[src/rtl/valu_round_sequencer.sv]
// Round-schedule controller for one vector block: issues one ALU op per cycle
// (xor/add/ror to encrypt, ror/sub/xor to decrypt) and hands the result back over valid/ready.
module valu_round_sequencer #(
  parameter int N      = 64,
  parameter int LANE   = 8,
  parameter int ROUNDS = 4
) (
  input  logic                    clk,
  input  logic                    rst_n,
  input  logic                    in_valid,
  output logic                    in_ready,
  input  logic                    in_decrypt,
  input  logic [N-1:0]            in_data,
  input  logic [N-1:0]            in_key,
  input  logic [$clog2(LANE)-1:0] in_rot,
  output logic [N-1:0]            aluA,
  output logic [N-1:0]            aluB,
  output logic [1:0]              aluControl,
  input  logic [N-1:0]            aluRes,
  output logic                    out_valid,
  input  logic                    out_ready,
  output logic [N-1:0]            out_data,
  output logic                    busy
);

  localparam int RW = $clog2(LANE);
  localparam int NL = N / LANE;

  typedef enum logic [2:0] {
    IDLE, E_XOR, E_ADD, E_ROR, D_ROR, D_SUB, D_XOR, DONE
  } state_t;

  state_t          state, state_nxt;
  logic [N-1:0]    acc, key_q, kr, rot_enc, rot_dec;
  logic [RW-1:0]   rot_q, rot_inv;
  logic            dec_q, accept, op_active, round_end, last_round;
  logic [3:0]      rnd;
  logic [LANE-1:0] rnd_lane;

  assign accept     = in_valid && (state == IDLE);
  assign round_end  = (state == E_ROR) || (state == D_XOR);
  assign last_round = dec_q ? (rnd == 4'd0) : (rnd == 4'(ROUNDS - 1));

  // Round key and rotate operands; the decrypt rotate undoes the encrypt one.
  assign rnd_lane = LANE'(rnd);
  assign kr       = key_q ^ {NL{rnd_lane}};
  assign rot_inv  = RW'(LANE - int'(rot_q));
  assign rot_enc  = {NL{LANE'(rot_q)}};
  assign rot_dec  = {NL{LANE'(rot_inv)}};

  always_ff @(posedge clk or negedge rst_n) begin
    if (!rst_n) begin
      state <= IDLE;
      acc   <= '0;
      key_q <= '0;
      rot_q <= '0;
      dec_q <= 1'b0;
      rnd   <= '0;
    end else begin
      state <= state_nxt;
      if (accept) begin
        acc   <= in_data;
        key_q <= in_key;
        rot_q <= in_rot;
        dec_q <= in_decrypt;
        rnd   <= in_decrypt ? 4'(ROUNDS - 1) : 4'd0;
      end else begin
        if (op_active) acc <= aluRes;
        // The counter parks on the final round instead of wrapping.
        if (round_end && !last_round) rnd <= dec_q ? rnd - 4'd1 : rnd + 4'd1;
      end
    end
  end

  always_comb begin
    state_nxt  = state;
    aluA       = '0;
    aluB       = '0;
    aluControl = 2'b00;
    op_active  = 1'b0;
    case (state)
      IDLE:  if (accept) state_nxt = in_decrypt ? D_ROR : E_XOR;
      E_XOR: begin
        op_active = 1'b1; aluA = acc; aluB = kr; aluControl = 2'b10;
        state_nxt = E_ADD;
      end
      E_ADD: begin
        op_active = 1'b1; aluA = acc; aluB = kr; aluControl = 2'b00;
        state_nxt = E_ROR;
      end
      E_ROR: begin
        op_active = 1'b1; aluA = acc; aluB = rot_enc; aluControl = 2'b11;
        state_nxt = last_round ? DONE : E_XOR;
      end
      D_ROR: begin
        op_active = 1'b1; aluA = acc; aluB = rot_dec; aluControl = 2'b11;
        state_nxt = D_SUB;
      end
      D_SUB: begin
        op_active = 1'b1; aluA = acc; aluB = kr; aluControl = 2'b01;
        state_nxt = D_XOR;
      end
      D_XOR: begin
        op_active = 1'b1; aluA = acc; aluB = kr; aluControl = 2'b10;
        state_nxt = last_round ? DONE : D_ROR;
      end
      DONE:    if (out_ready) state_nxt = IDLE;
      default: state_nxt = IDLE;
    endcase
  end

  assign in_ready  = (state == IDLE);
  assign out_valid = (state == DONE);
  assign busy      = (state != IDLE);
  assign out_data  = (state == DONE) ? acc : '0;

endmodule

[config.mk]
export PLATFORM = asap7
export DESIGN_NAME = valu_round_sequencer
export DESIGN_NICKNAME = d
export VERILOG_FILES = /design/src/rtl/valu_round_sequencer.sv
export SDC_FILE = /design/constraint.sdc
export NUM_CORES = 1
export LEC_CHECK = 0
export BUFFER_PORTS_ARGS = -buffer_cell BUFx4_ASAP7_75t_R
export CORE_MARGIN = 0.75
export CORE_UTILIZATION = 28
export CORNER = WC
export DETAILED_ROUTE_END_ITERATION = 16
export HOLD_SLACK_MARGIN = 8.0
export REMOVE_ABC_BUFFERS = 1
export SYNTH_ARGS = -nofsm -noshare
export SYNTH_HDL_FRONTEND = slang
export SYNTH_SLANG_ARGS = --single-unit
[constraint.sdc]
# times in ps, capacitances in fF
create_clock -name clk -period 486 [get_ports clk]
set_input_delay 97.2 -clock clk [delete_from_list [all_inputs] [get_ports clk]]
set_output_delay 97.2 -clock clk [all_outputs]
set_load 2 [all_outputs]
# Word level (Yosys, flattened, before mapping)
# Index checks and enable logic that the tools add are counted.
# classes
add_sub_neg	3
n_mul	0
div	0
magnitude_cmp	0
eq_ne	10
shift	0
mux	18
n_bitwise	1
reduce_logical	14
# op_table
op	n
$mux 64	4
$pmux 64 s3	1
$xor 64x60->64	1
$pmux 3 s8	1
$eq 3x3->1 const B	4
$mux 3	4
$mux 4	3
$eq 3x2->1 const B	2
$pmux 2 s3	1
$reduce_or 6->1	1
$add 4x1->4 const B	1
$eq 4x2->1 const B	1
$logic_not 4->1	1
$mux 2	2
$ne 2x1->1 const B	2
$reduce_bool 2->1	2
$reduce_or 2->1	2
$reduce_or 4->1	1
$sub 4x1->4 const B	1
$eq 3x1->1 const B	1
$logic_not 3->1	1
$reduce_bool 3->1	1
$sub 1x3->3 const A	1
$logic_and 1x1->1	2
other kinds (4)	5
# totals
reg_bits	139
latchBits	0
ram_bits	0
rom_bits	0
inputBits	200
output_inout_bits	197
word_cells	52
memories	0

# Depth between registers and ports, before layout
# Gate-level depths: netlist of the first run.
# depth
ltp_word	6
mapped_depth	8
ltp_nobuf	7

# Least setup slack after synthesis of the first run
# No wires, ideal clock.
# synth_timing
path_kind	register to output
start	reg state[1]
end	out aluB[10]
arrival_time_ps	376.1
required_ps	388.8
setup_slack_ps	12.7
stages_incl_launch_ff	6
n_path_buf	1
path_cell_list	DFFASRHQNx1 BUFx3 OR3x1 OA211x2 AOI21x1 AO21x2
# synth_between
elab_chain_cells	3
elab_cells_between_ends	8
classes_between	6 x eq/ne; 1 x mux; 1 x reduce/logical
# synth_lines
element	line	source
start, declared	33	state_t state, state_nxt;
start signal, assigned	60	state <= state_nxt;
$eq 3x3->1, or another cell as far along	81	case (state)
$reduce_or 4->1 (no source line)	n/a	
$pmux 64 s3 (*)	81	
end, declared	17	output logic [N-1:0] aluB,
# Mark *: on every way between the ends. The rest lies on a longest branch, timed or not.

# Worst setup path in the final report of the first run
# layout_timing
start	reg state[1]
end	out aluA[6]
# layout_between
elab_chain_cells	3
elab_cells_between_ends	8
classes_between	6 x eq/ne; 1 x mux; 1 x reduce/logical
# layout_lines
element	line	source
$eq 3x2->1, or another cell as far along	81	
$reduce_or 6->1 (no source line) (*)	n/a	
$mux 64 (*)	81	
end, declared	16	output logic [N-1:0] aluA,
# Marks and branches as above.

==> flow_summary.yaml, run 1 <==
outcome:
  run_status: "finished with violations"
  failed_checks: "setup timing"
setup_path:
  cells_along_the_critical_path: "BUFx6f -> OR3x2 -> NAND2x2 -> BUFx12f -> BUFx12f -> BUFx12f -> NOR2x1 -> BUFx6f"
  worst_setup_path_end_kind: "primary output"
  cp_common_cell: "BUFx12f"
  r2r_depth: 13
  worst-path-max-fanout: 7
  setup.worst_path.class: "flop to primary output"
  cp-start-kind: "flop"
  crit_slowest_cell: "DFFASRHQNx1"
  timing.reg2reg.setup_slack_ps: -86
  regToRegEndpoint: "key_q[40]$_DFFE_PN0P_"
  required_time_of_the_worst_setup_path_ps: 389
  worstReg2RegStart: "state[1]$_DFFE_PN0P_"
  arrival_worst_endpoint_ps: 500
  critical-path-max-stage-delay_ps: 95
detailed_routing:
  avgRoutedWirePerCell_um: 2.40
  m4_length_um: 429
  detail_route.wirelength_um: 4240
  maxUsedRoutingLayer: "M5"
  detail_route.vias_per_cell: 6.55
  remaining_drc_errors: 0
  m2_length_um: 1600
  dr.first_iter.drc_count: 358
  detailroute.via_count: 11556
  detail-route-antenna-nets: 0
  drt_first_pass_iters: 4
  wl_m3_um: 1990
logic_synthesis:
  syn-cell-area_sq_um: 122
  postSynthCellCount: 838
  ys_seq_area_frac: 0.431
  synth_cell_types: 33
  postSynthRegisterBits: 139
  ys_warn_count: 1
  synthesis.area_per_instance_sq_um: 0.146
power_and_ir_drop:
  pwr-share-seq: 0.224
  comb_power_share: 0.685
  p_switching_mw: 1.15
  power-per-cell-area_mw_per_mm2: 13800
  power.static_leakage_nw: 3210
  power.share.clock: 0.091
  p_int_mw: 1.90
  ir_worst_vdd_v: 0.00611
  p_sw_frac: 0.376
placed_design:
  hpwlAfterDp_um: 2770
  detailed_place.area_sq_um: 173
  port_buffers: 396
  gp_congestion: 0.564
worst_hold_path:
  min_delay_src: "out_ready"
  min_to: "state[2]$_DFFE_PN0P_"
  worstHoldPathCells: 3
  min-delay-path-class: "input port to flop"
floorplan:
  fp.dieArea_sq_um: 502
  die_width_um: 22.4
  core-area_sq_um: 434
  ios: 397
  floorplan.die.height_um: 22.4
  effective_utilization_at_floorplan: 0.282
  fp-row-count: 77
clock_tree:
  tritoncts.num_buffers: 17
  worst_skew_pair.late_latency_ps: 128
  total_number_of_clock_tree_sinks: 139
  max-clock-path-buffers: 2
  root_buffer: "BUFx4"
  cts_tree: "built"
  cts_max_level: 4
  clk_pin_slew_ps: 23
sta:
  layout_worst_path_cycle_share: 1.23
  fin_skew_ps: 6.86
  post-route-min-period_ps: 598
  finalSetupViolations: 331
  worst_pin_slew_ps: 235
  finalWorstSetupSlack_ps: -112
  final.setup.tns_ps: -24869
  finalHoldViolations: 0
  max_freq_mhz: 1670
  max_slew_margin: 0.266
  timing_max_transition_violations_final: 0
  rsz0062_at_grt: "yes"
finish:
  drive_above_1_share: 0.617
  synthToLayoutAreaGrowth_pct: 80.2
  insertedDiodeCount: 0
  finish.net_count: 1799
  post-route-cell-area_sq_um: 220
global_route:
  grt_pass1_vias: 10905
  grt_max_degree: 67
  grt_util_all_layers: 0.0970
  grt_first_pass_wirelength_um: 6110
  globalRoute.totalOverflow: 0
run:
  cap_viol_max_count: 0
-- through the flow --
step / instances / worst slack (ps) / utilization / power (mW) / hold slack (ps)
floorplan: 899 / -899 / - / 1.51 / 69.0
global placement: 1512 / 3.33 / 0.398 / 2.12 / 107
detailed placement: 1512 / -2.26 / 0.398 / 2.13 / 107
CTS: 1722 / -122 / 0.477 / 2.79 / 8.05
global route: 1765 / -136 / 0.507 / 3.15 / 12.8
finish: 1765 / -112 / 0.507 / 3.05 / 25.7
-- power by group through the flow --
stage	combinational (mW)	clock [mW]	sequential, mW
final	2.09	0.276	0.685
after global routing	2.16	0.291	0.695
after CTS	1.85	0.281	0.657
after detailed placement	1.49	0	0.640
after global placement	1.48	0	0.640
after floorplan	0.893	0	0.617
-- cell usage after synthesis, drive strengths merged --
cell type | n | area share
AND2 | 11 | 0.0088
AND3 | 6 | 0.0043
AO21 | 95 | 0.069
AO221 | 65 | 0.077
AOI21 | 4 | 0.0038
AOI211 | 1 | 0.0014
AOI221 | 1 | 0.0017
BUF | 77 | 0.058
DFFASRHQN | 139 | 0.43
FA | 1 | 0.0017
INV | 13 | 0.0051
NAND2 | 7 | 0.0050
NAND3 | 1 | 0.0024
NOR2 | 292 | 0.21
OA21 | 67 | 0.056
OA211 | 5 | 0.0048
OA22 | 1 | 0.0012
OAI21 | 1 | 0.00095
OAI22 | 1 | 0.0012
OR2 | 3 | 0.0021
OR3 | 4 | 0.0030
OR4 | 4 | 0.0033
TIEHI | 1 | 0.00036
XNOR2 | 4 | 0.0052
XOR2 | 34 | 0.045
-- placed cells by master (no fill, tap or decap), types with 2 or more instances in the layout --
cell	count
BUFx4	215
BUFx6f	210
BUFx2	177
NOR2x1	153
NOR2x2	139
DFFASRHQNx1	139
TIEHIx1	139
AO21x1	87
OA21x2	67
AO221x1	65
BUFx12f	47
XOR2x2	34
BUFx10	20
BUFx3	20
BUFx4f	11
AND2x2	9
AO21x2	8
NAND2x1	6
INVx1	6
AND3x1	6
INVx2	5
OA211x2	5
XNOR2x2	4
AOI21x1	4
INVx3	4
OR4x1	4
OR2x2	3
OR3x1	3
INVx5	3
BUFx8	3
AND2x6	2
INVx4	2
-- flip-flops by register name, indices dropped and copies added (netlist names) --
signal and cells:
acc 64, dec_q 1, rot_q 3, rnd 4
state 3, key_q 64
-- worst max path at each step --
stage | end | from | slack [ps]
after global placement | aluB[2] | state[2]$_DFFE_PN0P_ | 3
after global routing | aluA[45] | state[0]$_DFFE_PN0P_ | -136
after detailed placement | aluB[58] | state[2]$_DFFE_PN0P_ | -2
final | aluA[6] | state[1]$_DFFE_PN0P_ | -112
after floorplan | aluA[0] | state[0]$_DFFE_PN0P_ | -899
after CTS | aluA[7] | state[0]$_DFFE_PN0P_ | -122
-- worst max-delay path: cells and delay by family, from the launching register on --
| kind | cells | cell delay, ps |
|---|---|---|
| buffers and inverters | 5 | 160 |
| AND/OR/NAND/NOR | 3 | 112 |
| flip-flops | 1 | 95 |
-- layout make-up --
class,count,area (sq um)
repair buffers,679,80.8
clock buffers,25,4.78
flip-flops and latches,139,52.7
multi-input cells,609,70.3
inverters,13,0.729
tie cells,139,6.08
well taps,154,4.49
fillers,1988,214
clock inverters,7,0.598
-- repair_timing --
item                       CTS  global route
gates resized for setup    442           230
gates cloned                16            15
pin swaps                    8             9
hold endpoints to repair   188             7
setup endpoints to repair  197           310
setup buffers               37            24
hold buffers               127             6
-- per-layer routing --
| metal | GRT usage | up-vias |
|---|---|---|
| M1 | - | 4213 |
| M2 | 0.216 | 6308 |
| M3 | 0.185 | 802 |
| M4 | 0.0378 | 233 |
| M5 | 0.0392 | 0 |
| M6 | 0 | 0 |
| M7 | 0 | - |
-- cell families (layout without fill, tap and decap cells) --
family | after synthesis | count (layout) | share of synthesized area
simple gates | 328 | 329 | 0.238
compound gates | 241 | 241 | 0.217
buf+inv | 90 | 724 | 0.0628
xor+xnor | 38 | 38 | 0.0498
fa+ha+maj | 1 | 1 | 0.00167
other cells | 1 | 139 | 0.000357
flops | 139 | 139 | 0.431
Note: power is estimated with default switching activity, not from simulation.
==> run 2: changes to the inputs <==
Clock period 486 ps to 570 ps, I/O delays scaled along.
==> run 2 against run 1 <==
  * The run still ends with setup timing unresolved
  * Design area down 8.9%
  * First-iteration DRC count up 3.6%
  * Cell count down 9.1%
  * Critical path type unchanged
  * Critical endpoint is now aluA[13]
  * Largest cell class is now multi-input gates
  * Largest power group unchanged
==> flow_summary.yaml, run 2 (same netlist as run 1, synthesis figures left out) <==
finish:
  post-route-util: 0.462
  insertedDiodeCount: 0
  layout.cells.most_common: "BUFx4"
  final_cells: 1604
  synthToLayoutAreaGrowth_pct: 64.1
  final_cell_mix: "BUFx4 (237), NOR2x1 (208), BUFx6f (160)"
  post-route-cell-area_sq_um: 201
  drive_above_1_share: 0.535
  largest_regs: "acc (64), key_q (64), rnd (4)"
  finish.net_count: 1638
setup_path:
  worst_setup_path_end_kind: "primary output"
  critical_path.n_buffers_inverters: 5
  cp-start-kind: "flop"
  critPathTopFamily: "buffers and inverters"
  setup.worst_path.class: "flop to primary output"
  critical-path-max-stage-delay_ps: 100
  cells_along_the_critical_path: "BUFx3 -> OR3x2 -> NAND2x2 -> BUFx6f -> BUFx12f -> BUFx12f -> NOR2x2 -> BUFx6f"
  required_time_of_the_worst_setup_path_ps: 456
  arrival_worst_endpoint_ps: 509
  worst-path-max-fanout: 7
  crit_slowest_cell: "DFFASRHQNx1"
placed_design:
  placedCellCount: 1493
  dp_slack_ps: 44.5
  hpwlAfterDp_um: 2730
  detailed_place.area_sq_um: 171
  port_buffers: 396
  gp_congestion: 0.567
detailed_routing:
  remaining_drc_errors: 0
  avgRoutedWirePerCell_um: 2.51
  drt_first_pass_iters: 4
  detail_route.wirelength_um: 4020
  detailroute.via_count: 10703
  detail-route-antenna-nets: 0
  detail_route.vias_per_cell: 6.67
  dr.first_iter.drc_count: 371
power_and_ir_drop:
  overall_power_mw: 2.46
  power.static_leakage_nw: 2760
  power-per-cell-area_mw_per_mm2: 12200
  ir_worst_vdd_v: 0.00611
global_route:
  grt_util_all_layers: 0.0886
  grt_util_m2: 0.196
  gr-max-usage-layer: "M2"
  grt.m3_usage: 0.159
  grt_pass1_vias: 9728
  globalRoute.totalOverflow: 0
  grt_max_degree: 66
  grt_first_pass_wirelength_um: 5530
  grt_util_m4: 0.0428
clock_tree:
  worst_skew_pair.late_latency_ps: 128
  root_buffer: "BUFx4"
  max-clock-path-buffers: 2
  clk_pin_slew_ps: 23
  cts_tree: "built"
  tritoncts.num_buffers: 17
  cts_max_level: 4
  total_number_of_clock_tree_sinks: 139
floorplan:
  floorplan.die.height_um: 22.4
  die_width_um: 22.4
  core-area_sq_um: 434
  ios: 397
  fp.dieArea_sq_um: 502
  effective_utilization_at_floorplan: 0.282
  fp-row-count: 77
sta:
  max_freq_mhz: 1600
  final.setup.tns_ps: -6042
  hold-worst-slack_ps: 25.0
  layout_worst_path_cycle_share: 1.09
  finalHoldViolations: 0
  max_slew_margin: 0.356
  finalSetupViolations: 193
  post-route-min-period_ps: 623
  worst_pin_slew_ps: 206
  timing_max_transition_violations_final: 0
  rsz0062_at_grt: "yes"
  fin_skew_ps: 7.99
  finalWorstSetupSlack_ps: -53.1
outcome:
  run_status: "finished with violations"
  failed_checks: "setup timing"
worst_hold_path:
  min-delay-path-class: "input port to asynchronous set/reset pin"
run:
  cap_viol_max_count: 0
[run 2: changes by cell type in the layout (fill, tap and decap cells not counted), sizes merged]
cell,before,now
BUF,704,543
[run 2: final timing paths]
kind / startpoint / to / slack, ps / depth (start not counted)
min in group clk: in_key[7] / key_q[7]$_DFFE_PN0P_ / 27 / 2
max in group asynchronous: rst_n / key_q[25]$_DFFE_PN0P_ / 378 / 3
worst max register to register: state[0]$_DFFE_PN0P_ / acc[22]$_DFFE_PN0P_ / 31 / 9
worst max-delay path: state[0]$_DFFE_PN0P_ / aluA[13] / -53 / 8
worst min register to register: dec_q$_DFFE_PN0P_ / dec_q$_DFFE_PN0P_ / 110 / 1
worst min-delay path: rst_n / key_q[35]$_DFFE_PN0P_ / 25 / 2
[run 2: metal layers]
layer | routed length, um | vias up | part of all wire
M1 | - | 3891 | -
M2 | 1540 | 5852 | 0.38
M3 | 1810 | 725 | 0.45
M4 | 425 | 235 | 0.11
M5 | 242 | 0 | 0.060
M6 | 0 | 0 | 0
M7 | 0 | - | 0
[run 2: layout make-up]
class | count | area (sq um)
well taps | 154 | 4.49
repair buffers | 518 | 63.9
clock buffers | 25 | 4.78
clock inverters | 7 | 0.598
inverters | 13 | 0.671
fillers | 2125 | 234
tie cells | 139 | 6.08
multi-input cells | 609 | 67.6
flip-flops and latches | 139 | 52.7
[run 2: timing repair]
| action | 4_1_cts | 5_1_grt |
|---|---|---|
| setup buffers | 22 | 32 |
| hold endpoints to repair | 24 | 0 |
| gates cloned | 4 | 20 |
| resized for setup | 169 | 360 |
| endpoints found under the setup margin | 185 | 222 |
| pin swaps | 8 | 6 |
| hold buffers | 1 | 0 |
[run 2: power by group]
part	internal (mW)	leakage, nW	switching, mW
logic	0.988	2310	0.663
clock network	0.139	107	0.0936
registers	0.404	343	0.164
==> run 3: changes to the inputs <==
Settings changed: REMOVE_ABC_BUFFERS 1 to default.
==> run 3 against run 2 <==
  * The run still ends with setup timing unresolved
  * Register-to-register slack got worse by 4 ps
  * Sequential cell count unchanged
  * Clock-buffer cell count is 4 higher
  * Sequential share of layout area up 1.5 points
  * Die area unchanged
  * Setup slack better by 1.3 ps
  * Clock skew shrank 0.91 ps
  * Wire length decreased by 4.2%
  * Via count shrank 3.2%
  * Sequential power shrank 1%
  * Critical path type unchanged
  * Largest power group unchanged
==> flow_summary.yaml, run 3 (same netlist as run 1, synthesis figures left out) <==
outcome:
  run_status: "finished with violations"
  failed_checks: "setup timing"
finish:
  largest_regs: "acc (64), key_q (64), rnd (4)"
  finish.net_count: 1597
  post-route-cell-area_sq_um: 190
  post-route-util: 0.438
  final_cells: 1563
  synthToLayoutAreaGrowth_pct: 55.4
  final_cell_mix: "BUFx4 (307), NOR2x1 (243), DFFASRHQNx1 (139), TIEHIx1 (139), BUFx6f (114)"
  layout.cells.most_common: "BUFx4"
  insertedDiodeCount: 0
  drive_above_1_share: 0.498
placed_design:
  dp_slack_ps: 12.1
  gp_congestion: 0.567
  placedCellCount: 1489
  port_buffers: 396
  hpwlAfterDp_um: 2790
  detailed_place.area_sq_um: 170
clock_tree:
  cts_tree: "built"
  worst_skew_pair.late_latency_ps: 127
  root_buffer: "BUFx4"
  total_number_of_clock_tree_sinks: 139
  clk_pin_slew_ps: 24
  tritoncts.num_buffers: 17
  cts_max_level: 4
  max-clock-path-buffers: 2
detailed_routing:
  detailroute.via_count: 10358
  detail_route.wirelength_um: 3850
  detail-route-antenna-nets: 0
  dr.first_iter.drc_count: 345
  drt_first_pass_iters: 4
  detail_route.vias_per_cell: 6.63
  avgRoutedWirePerCell_um: 2.47
  remaining_drc_errors: 0
sta:
  finalWorstSetupSlack_ps: -51.8
  finalSetupViolations: 184
  hold-worst-slack_ps: 27.2
  rsz0062_at_grt: "yes"
  layout_worst_path_cycle_share: 1.09
  timing_max_transition_violations_final: 0
  final.setup.tns_ps: -6152
  finalHoldViolations: 0
  post-route-min-period_ps: 622
  fin_skew_ps: 7.07
  max_slew_margin: 0.300
  worst_pin_slew_ps: 224
  max_freq_mhz: 1610
floorplan:
  floorplan.die.height_um: 22.4
  die_width_um: 22.4
  effective_utilization_at_floorplan: 0.282
  ios: 397
  fp-row-count: 77
  core-area_sq_um: 434
  fp.dieArea_sq_um: 502
global_route:
  grt_max_degree: 73
  grt_first_pass_wirelength_um: 5690
  grt_util_all_layers: 0.0912
  grt_pass1_vias: 9546
  globalRoute.totalOverflow: 0
power_and_ir_drop:
  ir_worst_vdd_v: 0.00483
  overall_power_mw: 2.34
  power-per-cell-area_mw_per_mm2: 12300
  power.static_leakage_nw: 2440
setup_path:
  cp_common_cell: "BUFx10"
  critical-path-max-stage-delay_ps: 121
  crit_slowest_cell: "DFFASRHQNx1"
  arrival_worst_endpoint_ps: 508
  cp-start-kind: "flop"
  timing.reg2reg.setup_slack_ps: 27
  worst_setup_path_end_kind: "primary output"
  setup.worst_path.class: "flop to primary output"
  cells_along_the_critical_path: "OR3x2 -> BUFx10 -> BUFx10 -> NOR2x1 -> BUFx4"
  required_time_of_the_worst_setup_path_ps: 456
  worst-path-max-fanout: 28
  critical_path.n_buffers_inverters: 3
  critPathTopFamily: "buffers and inverters"
worst_hold_path:
  min-delay-path-class: "input port to flop"
run:
  cap_viol_max_count: 0
[run 3: repair_timing]
action,4_1_cts,5_1_grt
setup buffers,27,9
setup endpoints to repair,188,197
hold buffers,1,0
gates cloned,5,2
gates resized for setup,264,57
pin swaps,13,9
endpoints found under the hold margin,20,0
[run 3: routing by layer]
| layer | wire length [um] | part of all wire | up-vias | global-route usage |
|---|---|---|---|---|
| M6 | 0 | 0 | 0 | 0 |
| M7 | 0 | 0 | - | 0 |
| M1 | - | - | 3808 | - |
| M5 | 195 | 0.051 | 4 | 0.0341 |
| M4 | 524 | 0.14 | 191 | 0.0475 |
| M3 | 1630 | 0.42 | 829 | 0.157 |
| M2 | 1510 | 0.39 | 5526 | 0.216 |
[run 3: path summary, 6_finish.rpt]
kind | start | endpoint | cells past startpoint
worst min register to register | key_q[47]$_DFFE_PN0P_ | key_q[47]$_DFFE_PN0P_ | 2
worst max register to register | state[1]$_DFFE_PN0P_ | key_q[8]$_DFFE_PN0P_ | 8
max in group asynchronous | rst_n | acc[41]$_DFFE_PN0P_ | 3
min in group asynchronous | rst_n | key_q[51]$_DFFE_PN0P_ | 2
worst min-delay path | in_key[15] | key_q[15]$_DFFE_PN0P_ | 2
worst max-delay path | state[1]$_DFFE_PN0P_ | out_data[8] | 5
[run 3: layout make-up]
cell class | instances | area (sq um)
clock buffer | 29 | 5.15
tap | 154 | 4.49
timing repair buffer | 478 | 55.4
sequential | 139 | 52.7
inverter | 13 | 0.729
tie | 139 | 6.08
multi-input combinational | 608 | 65.4
clock inverter | 3 | 0.248
fill | 2169 | 244
[run 3: where the power goes]
group	switching (mW)	internal, mW	leakage (nW)
clock network	0.0888	0.144	106
registers	0.157	0.404	343
logic	0.631	0.916	1990
total	0.877	1.46	2440
